==> src/rtl/led_pkg.sv <==
// Shared definitions for the LED PWM sequencer: mode encoding, LED count and duty type.
package led_pkg;

   localparam int unsigned LED_COUNT     = 4;
   localparam int unsigned PWM_BITS_DEF  = 8;

   typedef enum logic [1:0] {
      MODE_OFF     = 2'd0,
      MODE_BLINK   = 2'd1,
      MODE_BREATHE = 2'd2,
      MODE_CHASE   = 2'd3
   } mode_e;

   typedef logic [PWM_BITS_DEF-1:0] duty_t;

endpackage

==> src/rtl/led_tick_gen.sv <==
// Free-running prescaler; o_step_tick pulses for one cycle each time the count wraps.
module led_tick_gen #(
   parameter int unsigned CLK_FREQ = 32000000,
   parameter int unsigned STEP_HZ  = 64
) (
   input  logic i_clk,
   input  logic i_rst,
   output logic o_step_tick
);

   localparam int unsigned DIV  = CLK_FREQ / STEP_HZ;
   localparam int unsigned CW   = (DIV > 1) ? $clog2(DIV) : 1;
   localparam logic [CW-1:0] LAST = CW'(DIV - 1);

   logic [CW-1:0] r_cnt;

   always_ff @(posedge i_clk) begin
      if (i_rst) begin
         r_cnt <= '0;
      end else if (r_cnt == LAST) begin
         r_cnt <= '0;
      end else begin
         r_cnt <= r_cnt + 1'b1;
      end
   end

   assign o_step_tick = (r_cnt == LAST);

endmodule

==> src/rtl/led_pwm_sequencer.sv <==
// Four-LED PWM output stage with off/blink/breathe/chase modes, commanded through a
// valid/ready handshake and applied only on a PWM period boundary.
module led_pwm_sequencer
   import led_pkg::*;
#(
   parameter int unsigned CLK_FREQ    = 32000000,
   parameter int unsigned STEP_HZ     = 64,
   parameter int unsigned PWM_BITS    = 8,
   parameter int unsigned BLINK_STEPS = 32,
   parameter int unsigned BREATHE_INC = 4
) (
   input  logic                 clk,
   input  logic                 rst,
   input  logic [1:0]           cmd_mode,
   input  logic                 cmd_valid,
   output logic                 cmd_ready,
   output logic [1:0]           mode_active,
   output logic [LED_COUNT-1:0] led
);

   localparam int unsigned SW = (BLINK_STEPS > 1) ? $clog2(BLINK_STEPS) : 1;
   localparam logic [SW-1:0]       STEP_LAST    = SW'(BLINK_STEPS - 1);
   localparam logic [PWM_BITS-1:0] DUTY_MAX     = '1;
   localparam logic [PWM_BITS:0]   DUTY_MAX_EXT = {1'b0, DUTY_MAX};
   localparam logic [PWM_BITS:0]   INC_EXT      = (PWM_BITS + 1)'(BREATHE_INC);
   localparam logic [PWM_BITS-1:0] INC_N        = PWM_BITS'(BREATHE_INC);

   logic [PWM_BITS-1:0] r_pwm_cnt;
   logic                r_cmd_ready;
   mode_e               r_pend_mode;
   mode_e               r_mode;
   logic [PWM_BITS-1:0] r_level;
   logic                r_dir_down;
   logic [SW-1:0]       r_step_cnt;
   logic                r_blink_lit;
   logic [1:0]          r_chase_idx;
   logic [LED_COUNT-1:0][PWM_BITS-1:0] r_duty;
   logic [LED_COUNT-1:0] r_led;

   logic                w_step_tick;
   logic                w_pwm_wrap;
   logic                w_accept;
   logic                w_apply;
   logic [PWM_BITS:0]   w_level_ext;
   mode_e               w_mode_d;
   logic [PWM_BITS-1:0] w_level_d;
   logic                w_dir_down_d;
   logic [SW-1:0]       w_step_cnt_d;
   logic                w_blink_lit_d;
   logic [1:0]          w_chase_idx_d;
   logic [LED_COUNT-1:0][PWM_BITS-1:0] w_duty_d;

   led_tick_gen #(
      .CLK_FREQ (CLK_FREQ),
      .STEP_HZ  (STEP_HZ)
   ) u_tick_gen (
      .i_clk       (clk),
      .i_rst       (rst),
      .o_step_tick (w_step_tick)
   );

   assign w_pwm_wrap  = (r_pwm_cnt == '0);
   assign w_accept    = cmd_valid & r_cmd_ready;
   // Pending exists exactly while ready is low, so an accept on a wrap cycle waits a full period.
   assign w_apply     = ~r_cmd_ready & w_pwm_wrap;
   assign w_level_ext = {1'b0, r_level};

   always_comb begin
      w_mode_d      = r_mode;
      w_level_d     = r_level;
      w_dir_down_d  = r_dir_down;
      w_step_cnt_d  = r_step_cnt;
      w_blink_lit_d = r_blink_lit;
      w_chase_idx_d = r_chase_idx;
      if (w_apply) begin
         w_mode_d      = r_pend_mode;
         w_level_d     = '0;
         w_dir_down_d  = 1'b0;
         w_step_cnt_d  = '0;
         w_blink_lit_d = 1'b1;
         w_chase_idx_d = 2'd0;
      end else if (w_step_tick) begin
         if (r_step_cnt == STEP_LAST) begin
            w_step_cnt_d  = '0;
            w_blink_lit_d = ~r_blink_lit;
            w_chase_idx_d = r_chase_idx + 2'd1;
         end else begin
            w_step_cnt_d = r_step_cnt + 1'b1;
         end
         // Saturate at either end and turn around; the level never wraps.
         if (!r_dir_down) begin
            if ((DUTY_MAX_EXT - w_level_ext) <= INC_EXT) begin
               w_level_d    = DUTY_MAX;
               w_dir_down_d = 1'b1;
            end else begin
               w_level_d = r_level + INC_N;
            end
         end else begin
            if (w_level_ext <= INC_EXT) begin
               w_level_d    = '0;
               w_dir_down_d = 1'b0;
            end else begin
               w_level_d = r_level - INC_N;
            end
         end
      end
   end

   // Duty is derived from next-state values so a newly applied mode takes effect immediately.
   always_comb begin
      w_duty_d = '0;
      for (int i = 0; i < int'(LED_COUNT); i++) begin
         unique case (w_mode_d)
            MODE_OFF:     w_duty_d[i] = '0;
            MODE_BLINK:   w_duty_d[i] = w_blink_lit_d ? DUTY_MAX : '0;
            MODE_BREATHE: w_duty_d[i] = w_level_d;
            MODE_CHASE:   w_duty_d[i] = (w_chase_idx_d == 2'(i)) ? DUTY_MAX : '0;
            default:      w_duty_d[i] = '0;
         endcase
      end
   end

   always_ff @(posedge clk) begin
      if (rst) begin
         r_pwm_cnt   <= '0;
         r_cmd_ready <= 1'b1;
         r_pend_mode <= MODE_OFF;
         r_mode      <= MODE_OFF;
         r_level     <= '0;
         r_dir_down  <= 1'b0;
         r_step_cnt  <= '0;
         r_blink_lit <= 1'b1;
         r_chase_idx <= 2'd0;
         r_duty      <= '0;
         r_led       <= '0;
      end else begin
         r_pwm_cnt <= r_pwm_cnt + 1'b1;
         if (w_accept) begin
            r_pend_mode <= mode_e'(cmd_mode);
            r_cmd_ready <= 1'b0;
         end else if (w_apply) begin
            r_cmd_ready <= 1'b1;
         end
         r_mode      <= w_mode_d;
         r_level     <= w_level_d;
         r_dir_down  <= w_dir_down_d;
         r_step_cnt  <= w_step_cnt_d;
         r_blink_lit <= w_blink_lit_d;
         r_chase_idx <= w_chase_idx_d;
         if (w_pwm_wrap) begin
            r_duty <= w_duty_d;
         end
         for (int i = 0; i < int'(LED_COUNT); i++) begin
            r_led[i] <= (r_pwm_cnt < r_duty[i]) | (r_duty[i] == DUTY_MAX);
         end
      end
   end

   assign cmd_ready   = r_cmd_ready;
   assign mode_active = r_mode;
   assign led         = r_led;

endmodule

==> config.mk <==
export PLATFORM = asap7
export DESIGN_NAME = led_pwm_sequencer
export DESIGN_NICKNAME = d
export VERILOG_FILES = /design/src/rtl/led_pkg.sv /design/src/rtl/led_tick_gen.sv /design/src/rtl/led_pwm_sequencer.sv
export SDC_FILE = /design/constraint.sdc
export NUM_CORES = 1
export LEC_CHECK = 0
export ABC_CLOCK_PERIOD_IN_PS = 380
export BUFFER_PORTS_ARGS = -buffer_cell BUFx2_ASAP7_75t_R
export CAP_MARGIN = 10
export CORE_MARGIN = 1.2
export CORE_UTILIZATION = 60
export CORNER = BC
export CTS_CLUSTER_SIZE = 28
export DETAILED_ROUTE_END_ITERATION = 7
export PLACE_DENSITY_LB_ADDON = 0.05
export SKIP_CTS_REPAIR_TIMING = 1
export SYNTH_ARGS = -nofsm -noshare
export SYNTH_HDL_FRONTEND = slang
export SYNTH_SLANG_ARGS = --single-unit
==> constraint.sdc <==
# times in ps, capacitances in fF
create_clock -name clk -period 380 [get_ports clk]
set_input_delay 114 -clock clk [delete_from_list [all_inputs] [get_ports clk]]
set_output_delay 114 -clock clk [all_outputs]
set_load 1 [all_outputs]
==> results of run 1 <==
## report_power, final
part | leakage, nW | switching, mW | internal, mW
combinational | 24.5 | 0.0724 | 0.0679
clock | 1.71 | 0.124 | 0.125
sequential | 13.8 | 0.0248 | 0.372
total | 40.0 | 0.222 | 0.565
## per-stage QoR
| step | total power, mW | setup WS (ps) | std cells | utilization (%) | cell area (sq um) |
|---|---|---|---|---|---|
| after floorplan | 0.536 | 88.9 | 513 | - | 67.2 |
| after global placement | 0.548 | 68.1 | 571 | 62.6 | 67.7 |
| after detailed placement | 0.550 | 66.7 | 571 | 62.6 | 67.7 |
| after CTS | 0.788 | 65.8 | 587 | 64.5 | 69.7 |
| after global routing | 0.806 | 56.1 | 587 | 64.5 | 69.7 |
| final | 0.786 | 62.0 | 587 | 64.5 | 69.7 |
## area by class of cell
type	instances	area (sq um)	share of cell area, %
clock inverters	2	0.190	0.272
repair buffers	13	0.977	1.40
well taps	76	2.22	3.18
flip-flops and latches	85	24.8	35.5
multi-input cells	331	36.6	52.5
clock buffers	14	1.88	2.70
inverters	66	3.06	4.39
## Yosys cell counts
| library cell | n |
|---|---|
| AND2x2 | 23 |
| AND3x1 | 29 |
| AND4x1 | 11 |
| AND5x1 | 4 |
| AO211x2 | 1 |
| AO21x1 | 28 |
| AO221x1 | 18 |
| AO22x1 | 3 |
| AO31x2 | 1 |
| AO32x1 | 1 |
| AOI211x1 | 1 |
| AOI21x1 | 22 |
| AOI221x1 | 9 |
| AOI22x1 | 2 |
| BUFx2 | 22 |
| BUFx3 | 3 |
| BUFx6f | 6 |
| DFFHQNx1 | 85 |
| INVx1 | 54 |
| INVx2 | 12 |
| MAJx2 | 1 |
| NAND2x1 | 33 |
| NAND3x1 | 4 |
| NOR2x1 | 11 |
| NOR3x1 | 1 |
| OA211x2 | 21 |
| OA21x2 | 10 |
| OA222x2 | 2 |
| OA22x2 | 3 |
| OA31x2 | 4 |
| OAI21x1 | 12 |
| OAI22x1 | 6 |
| OR2x2 | 12 |
| OR2x4 | 1 |
| OR3x1 | 20 |
| OR4x1 | 17 |
| OR4x2 | 1 |
| OR5x1 | 10 |
| XNOR2x2 | 3 |
| XOR2x2 | 6 |
## metal layers
layer | GRT usage (%) | vias to the layer above
M7 | 0 | -
M6 | 0 | 0
M5 | 1.96 | 0
M4 | 2.31 | 15
M3 | 17.8 | 199
M2 | 21.2 | 2571
M1 | - | 1834
## flip-flops by register name (all words and copies together), names as in the netlist
name	flops
r_blink_lit	1
r_pwm_cnt	8
r_dir_down	1
r_step_cnt	5
u_tick_gen.r_cnt	19
cmd_ready	1
r_pend_mode	2
led	4
r_chase_idx	2
r_duty	32
mode_active	2
r_level	8
## kinds of logic after synthesis
group / synth area share [%]
AO/OA/AOI/OAI: 27.3
XOR/XNOR: 2.15
adder cells (fa/ha/maj): 0.195
flip-flops: 36.9
AND/OR/NAND/NOR: 24.9
buffers and inverters: 8.63
## worst reg2reg max path, stage by stage (launching register included)
cell and delay, ps:
DFFHQNx1 55, OR5x1 52, OR5x1 59, OA31x2 28, OR5x1 39, OA211x2 42, AO221x1 29, INVx2 6
## worst min-delay path by stage
stage	endpoint	depth (start not counted)	slack [ps]	from
floorplan	u_tick_gen.r_cnt[18]	1	38	u_tick_gen.r_cnt[18]
global placement	u_tick_gen.r_cnt[18]	1	40	u_tick_gen.r_cnt[18]
detailed placement	u_tick_gen.r_cnt[18]	1	40	u_tick_gen.r_cnt[18]
CTS	u_tick_gen.r_cnt[18]	1	40	u_tick_gen.r_cnt[18]
global route	u_tick_gen.r_cnt[18]	1	41	u_tick_gen.r_cnt[18]
finish	u_tick_gen.r_cnt[18]	1	41	u_tick_gen.r_cnt[18]
==> reports/results.ini, run 1 <==
[status]
status=finished, final reports clean

[synthesis]
syn_area_per_cell_sq_um=0.131
ys_types=40
synthCells=513
synth_area_leaders=DFFHQNx1, NAND2x1, AO221x1
synth.top_cell.area_share_pct=36.9
ys_seq_area_share_pct=36.9
synth_seq_cells=85
synth_fp_nets=518
yosysTopAreaCell=DFFHQNx1
syn_area_sq_um=67.2
synth-warning-count=1

[route]
vias=4619
wirelength_m2_um=490
ant_nets=0
route.m3.wl_um=607
vias_per_cell=7.87
wire_per_inst_um=2.04
first_pass_iters=4
drtIter0Drc=149
drc=0
top_layer_used=M5
finalWirelength_um=1200
wl_m4_um=81

[sta]
relSlewSlack_pct=64.1
max_freq_mhz=3140
fin_crit_ps=318
hold_violations=0
rsz0062_at_grt=no
setup_viol=0
slew_viol_final=0
tns_ps=0
whs_ps=40.9
worst_pin_slew_ps=115
post-route-period-util_pct=83.7
finalClockSkew_ps=4.63

[grt]
track_usage_pct=8.89
grt_max_degree=41
first_global_vias=4055
grt-ovfl-total=0
grt_pass1_wl_um=1940

[worst_setup_path]
crit_chain=OR5x1, OR5x1, OA31x2, OR5x1, OA211x2, AO221x1, INVx2
cp_num_buf_inv=1
startpoint=u_tick_gen.r_cnt[0]
critPathSlowestCell=OR5x1
crit_family=simple AND/OR/NAND/NOR gates
crit_fanout=9
crit_path_end_kind=flop
cp_data_required_time_ps=422
crit_path_end=r_duty[25]
critPathKind=flop to flop
worstReg2RegEnd=r_duty[25]
max_stage_delay_ps=59
path_depth=7
r2r_slack_ps=62
r2r-start=u_tick_gen.r_cnt[0]
critPathArrivalTime_ps=360
r2r_cells=7
crit_top_cell=OR5x1
worst_setup_path_start_kind=flop

[clock_tree]
clk_latency_ps=50
htree_levels=3
cts_tree=built
clock_path_buffers=2
path_clk_slew_ps=32
cts.sinks=85
cts_root_buf=BUFx2
cts_buffers=9

[flow_run]
maxCapViolCount=0

[final_layout]
final_nets=511
diodes=0
area_growth_pct=3.75
mostFrequentLayoutCell=DFFHQNx1
num-fill-cells=550
drive_gt1_share_pct=25.4
final_cell_mix=DFFHQNx1, INVx1, NAND2x1

[pwr]
p_per_area_nw_per_um2=11300
irDropWorstVdd_uv=5320
p_leak_nw=40.0

[placement]
gp_congestion=0.562
hpwl_um=853
io_buffers=11

[floorplanning]
die-area_sq_um=169
start_util_pct=62.2
fp.dieW_um=13.0
core_area_sq_um=108
rows=38
ios=12
die_y_um=13.0

[hold_path]
hold_class=flop to flop

(Power assumes the default switching activity.)
==> run 2: changes to the inputs <==
--- a/config.mk
+++ b/config.mk
@@ -5,7 +5,7 @@
 export SDC_FILE = /design/constraint.sdc
 export NUM_CORES = 1
 export LEC_CHECK = 0
-export ABC_CLOCK_PERIOD_IN_PS = 380
+export ABC_CLOCK_PERIOD_IN_PS = 330
 export BUFFER_PORTS_ARGS = -buffer_cell BUFx2_ASAP7_75t_R
 export CAP_MARGIN = 10
 export CORE_MARGIN = 1.2
==> constraint.sdc (replaced) <==
# times in ps, capacitances in fF
create_clock -name clk -period 330 [get_ports clk]
set_input_delay 99 -clock clk [delete_from_list [all_inputs] [get_ports clk]]
set_output_delay 99 -clock clk [all_outputs]
set_load 1 [all_outputs]
==> run 2 against run 1 <==
Against the previous run: sequential power is 15% higher; highest routed layer unchanged; first-iteration DRC count is 28% lower; flip-flop and latch count unchanged; cell area up 0.86%; global-route usage up 0.13 points; largest cell class unchanged.
==> reports/results.ini, run 2 (synthesis gave the netlist of run 1 again) <==
[status]
status=finished, final reports clean

[clock_tree]
path_clk_slew_ps=32  ; about the same
cts_root_buf=BUFx2
clk_latency_ps=50  ; about the same
cts.sinks=85  ; unchanged
htree_levels=3  ; unchanged
cts_tree=built
cts_buffers=9  ; unchanged
clock_path_buffers=2  ; unchanged

[floorplanning]
die-area_sq_um=169  ; unchanged
core_area_sq_um=108  ; unchanged
fp.dieW_um=13.0  ; unchanged
rows=38  ; unchanged
start_util_pct=62.2  ; unchanged
ios=12  ; unchanged
die_y_um=13.0  ; unchanged

[placement]
placedCellCount=577  ; +1.1%
io_buffers=11  ; unchanged
hpwl_um=887  ; +3.9%
dpl_cell_area_sq_um=68.2  ; +0.78%
dp_slack_ps=36.3  ; -30.5 ps
gp_congestion=0.564  ; +0.48%

[sta]
finalClockSkew_ps=4.86  ; +0.226 ps
worst_pin_slew_ps=91.9  ; -23.0 ps
setup_viol=0  ; unchanged
post-route-period-util_pct=90.2  ; +6.5 points
hold_violations=0  ; unchanged
slew_viol_final=0  ; unchanged
whs_ps=40.1  ; -0.793 ps
worst_slack_ps=32.5  ; -29.5 ps
rsz0062_at_grt=no
relSlewSlack_pct=71.3  ; +7.2 points
max_freq_mhz=3360  ; +6.9%
fin_crit_ps=298  ; -20.5 ps
tns_ps=0  ; unchanged

[final_layout]
area_growth_pct=4.64
final-instance-count-excl-fill=593  ; +1.0%
fin_area_sq_um=70.3  ; +0.86%
final_cell_mix=DFFHQNx1, INVx1, NAND2x1
largest_reg_flops=32  ; unchanged
diodes=0  ; unchanged
mostFrequentLayoutCell=DFFHQNx1
num-fill-cells=598  ; +8.7%
post-route-util_pct=65.1  ; +0.55 points
drive_gt1_share_pct=26.3  ; +0.87 points
top_regs=r_duty (32), u_tick_gen.r_cnt (19)
final_nets=517  ; +1.2%
top_register=r_duty

[grt]
track_usage_pct=9.03  ; +0.13 points
grt-ovfl-total=0  ; unchanged
first_global_vias=4087  ; +0.79%
grt_max_degree=41  ; unchanged
grt_pass1_wl_um=1970  ; +1.5%

[pwr]
irDropWorstVdd_uv=5660  ; +6.3%
p_leak_nw=41.0  ; +2.4%
p_per_area_nw_per_um2=13000  ; +16%
totalPowerFinal_uw=916  ; +17%

[worst_setup_path]
critPathSlowestCell=DFFHQNx1
crit_path_end_kind=flop
crit_top_cell=OR5x1
crit_fanout=9  ; unchanged
max_stage_delay_ps=56  ; -3 ps
cp_num_buf_inv=1  ; unchanged
critPathKind=flop to flop
critPathArrivalTime_ps=339  ; -21 ps
cp_data_required_time_ps=372  ; -50 ps
crit_family=simple AND/OR/NAND/NOR gates
worst_setup_path_start_kind=flop
crit_chain=OR5x1, OR5x1, OA31x2, OR5x1, OA211x2, AO221x1, INVx2

[route]
drtIter0Drc=107  ; -28%
ant_nets=0  ; unchanged
first_pass_iters=6  ; +2
vias_per_cell=7.88  ; +0.15%
finalWirelength_um=1220  ; +2.1%
vias=4673  ; +1.2%
wire_per_inst_um=2.06  ; +1.1%
drc=0  ; unchanged

[hold_path]
hold_class=flop to flop

[flow_run]
maxCapViolCount=0  ; unchanged

## run 2: per-layer routing
metal | routed length (um) | GRT usage (%) | share of wire [%]
M2 | 502 | 21.7 | 41
M3 | 621 | 18.1 | 51
M4 | 79 | 1.98 | 6.5
M5 | 17 | 2.06 | 1.4
M6 | 0 | 0 | 0
M7 | 0 | 0 | 0
## run 2: final cells by class
class,count,area [sq um],share of cell area [%]
sequential,85,24.8,35.2
multi-input combinational,331,36.6,52.1
tap,76,2.22,3.15
timing repair buffer,19,1.50,2.14
clock buffer,14,1.95,2.78
inverter,66,3.06,4.35
clock inverter,2,0.190,0.269
## run 2: final timing paths
check / depth (start not counted) / startpoint / slack [ps] / end
setup / recovery: 7 / u_tick_gen.r_cnt[0] / 32 / r_duty[8]
setup reg to reg: 7 / u_tick_gen.r_cnt[0] / 32 / r_duty[8]
hold / removal: 1 / u_tick_gen.r_cnt[18] / 40 / u_tick_gen.r_cnt[18]
hold reg to reg: 1 / u_tick_gen.r_cnt[18] / 40 / u_tick_gen.r_cnt[18]
## run 2: power breakdown
group,total (mW),switching (mW),internal (mW),leakage [nW]
clock network,0.296,0.143,0.154,1.81
registers,0.457,0.0286,0.428,13.8
logic,0.163,0.0842,0.0786,25.4
==> run 3: changes to the inputs <==
--- a/config.mk
+++ b/config.mk
@@ -6,13 +6,15 @@
 export NUM_CORES = 1
 export LEC_CHECK = 0
 export ABC_CLOCK_PERIOD_IN_PS = 330
-export BUFFER_PORTS_ARGS = -buffer_cell BUFx2_ASAP7_75t_R
 export CAP_MARGIN = 10
+export CELL_PAD_IN_SITES_DETAIL_PLACEMENT = 0
+export CELL_PAD_IN_SITES_GLOBAL_PLACEMENT = 1
 export CORE_MARGIN = 1.2
-export CORE_UTILIZATION = 60
+export CORE_UTILIZATION = 51
 export CORNER = BC
 export CTS_CLUSTER_SIZE = 28
 export DETAILED_ROUTE_END_ITERATION = 7
+export DONT_BUFFER_PORTS = 1
 export PLACE_DENSITY_LB_ADDON = 0.05
 export SKIP_CTS_REPAIR_TIMING = 1
 export SYNTH_ARGS = -nofsm -noshare
==> run 3 against run 2 <==
Against the previous run: register-to-register slack better by 7 ps; power down 1.0%; die area up 14%; non-clock buffer count down 12; critical path type unchanged.
==> reports/results.ini, run 3 (synthesis gave the netlist of run 1 again) <==
[status]
status=finished, final reports clean

[worst_setup_path]
cp_data_required_time_ps=371  ; about the same
r2r-start=u_tick_gen.r_cnt[0]
max_stage_delay_ps=54  ; about the same
critPathArrivalTime_ps=332  ; -7 ps
crit_path_end=r_duty[8]
crit_fanout=9  ; unchanged
critPathSlowestCell=OR5x1
crit_path_end_kind=flop
worstReg2RegEnd=r_duty[8]
crit_chain=OR5x1, OR5x1, OA31x2, OR5x1, OA211x2, AO221x1, INVx2
crit_top_cell=OR5x1
r2r_slack_ps=39  ; +7 ps
r2r_cells=7  ; unchanged
worst_setup_path_start_kind=flop
startpoint=u_tick_gen.r_cnt[0]
critPathKind=flop to flop

[floorplanning]
start_util_pct=53.3  ; -8.9 points
ios=12  ; unchanged
rows=41  ; +7.9%
die_y_um=13.9  ; +6.9%
core_area_sq_um=126  ; +17%
die-area_sq_um=193  ; +14%
fp.dieW_um=13.9  ; +6.9%

[placement]
dpl_cell_area_sq_um=67.5  ; -1.0%
placedCellCount=571  ; -1.0%
gp_congestion=0.569  ; +0.85%
io_buffers=0  ; -11
hpwl_um=905  ; +2.1%

[clock_tree]
cts_tree=built
clock_path_buffers=2  ; unchanged
cts_root_buf=BUFx4
clk_latency_ps=49  ; about the same
htree_levels=3  ; unchanged
cts_buffers=9  ; unchanged
path_clk_slew_ps=19  ; -13 ps
cts.sinks=85  ; unchanged

[sta]
fin_crit_ps=291  ; -6.54 ps
whs_ps=40.4  ; +0.262 ps
hold_violations=0  ; unchanged
rsz0062_at_grt=no
post-route-period-util_pct=88.2  ; -2.0 points
max_freq_mhz=3440  ; +2.2%
slew_viol_final=0  ; unchanged
relSlewSlack_pct=73.7  ; +2.5 points
tns_ps=0  ; unchanged
worst_pin_slew_ps=84.0  ; -7.85 ps
setup_viol=0  ; unchanged
finalClockSkew_ps=3.28  ; -1.58 ps

[final_layout]
final_cell_mix=DFFHQNx1, INVx1, NAND2x1
diodes=0  ; unchanged
top_regs=r_duty (32), u_tick_gen.r_cnt (19)
mostFrequentLayoutCell=DFFHQNx1
area_growth_pct=3.60
final_nets=505  ; -2.3%
top_register=r_duty
drive_gt1_share_pct=24.6  ; -1.8 points
fin_area_sq_um=69.6  ; -0.99%
final-instance-count-excl-fill=587  ; -1.0%
largest_reg_flops=32  ; unchanged

[route]
ant_nets=0  ; unchanged
route.m3.wl_um=621  ; unchanged
wire_per_inst_um=2.12  ; +3.1%
top_layer_used=M5
finalWirelength_um=1250  ; +2.0%
vias=4536  ; -2.9%
wirelength_m2_um=523  ; +4.2%
drtIter0Drc=116  ; +8.4%
drc=0  ; unchanged
wl_m4_um=78  ; -1.3%
first_pass_iters=4  ; -2
vias_per_cell=7.73  ; -1.9%

[hold_path]
hold_class=flop to flop
holdPathStages=1  ; unchanged

[pwr]
irDropWorstVdd_uv=3470  ; -39%
clock_power_share_pct=32.9  ; +0.5 points
p_per_area_nw_per_um2=13000  ; about the same
p_leak_nw=40.4  ; -1.4%
p_comb_share_pct=16.7  ; -1.1 points
p_seq_share_pct=50.3  ; +0.4 points
switchingPower_uw=250  ; -2.2%
totalPowerFinal_uw=907  ; -1.0%
intPower_uw=657  ; -0.56%
netSwitchingFraction_pct=27.6  ; -0.33 points

[flow_run]
maxCapViolCount=0  ; unchanged

[grt]
grt_pass1_wl_um=2010  ; +1.8%
grt_max_degree=42  ; +2.4%
first_global_vias=4036  ; -1.2%
track_usage_pct=8.02  ; -1.0 points
grt-ovfl-total=0  ; unchanged

run 3: metal layers:
metal | vias up | track usage, %
M6 | 0 | 0
M7 | - | 0
M1 | 1822 | -
M4 | 20 | 2.04
M3 | 173 | 16.3
M2 | 2521 | 18.3
M5 | 0 | 2.45
run 3: how the worst min path moves through the flow:
stage | startpoint | to | slack, ps
final | u_tick_gen.r_cnt[18] | u_tick_gen.r_cnt[18] | 40
after global routing | cmd_valid | cmd_ready | 40
after CTS | u_tick_gen.r_cnt[18] | u_tick_gen.r_cnt[18] | 40
after detailed placement | u_tick_gen.r_cnt[18] | u_tick_gen.r_cnt[18] | 40
after global placement | u_tick_gen.r_cnt[18] | u_tick_gen.r_cnt[18] | 39
after floorplan | u_tick_gen.r_cnt[18] | u_tick_gen.r_cnt[18] | 38
run 3: power by group through the flow:
stage	Combinational [mW]	Clock (mW)	Sequential, mW
2_1_floorplan	0.151	0	0.466
4_1_cts	0.153	0.302	0.456
6_report	0.152	0.299	0.456
3_5_place_dp	0.152	0	0.471
5_1_grt	0.160	0.312	0.458
3_3_place_gp	0.151	0	0.471
run 3: critical path: cells and delay by family, from the launching register on:
| family | cells | cell delay [ps] |
|---|---|---|
| and+or+nand+nor | 3 | 127 |
| AOI/OAI and AO/OA | 3 | 96 |
| DFF | 1 | 52 |
| buffers and inverters | 1 | 5 |
run 3: cell type report:
class / count / area, sq um
clock inverters: 3 / 0.262
inverters: 66 / 3.06
fillers: 651 / 56.5
multi-input cells: 331 / 36.6
repair buffers: 7 / 0.612
well taps: 82 / 2.39
clock buffers: 13 / 1.90
flip-flops and latches: 85 / 24.8
run 3: metrics by stage:
step           utilization, %  setup WS [ps]
2_1_floorplan               -           38.9
3_3_place_gp             53.5           38.8
3_5_place_dp             53.5           38.1
4_1_cts                  55.2           40.0
5_1_grt                  55.2           32.0
6_report                 55.2           39.0
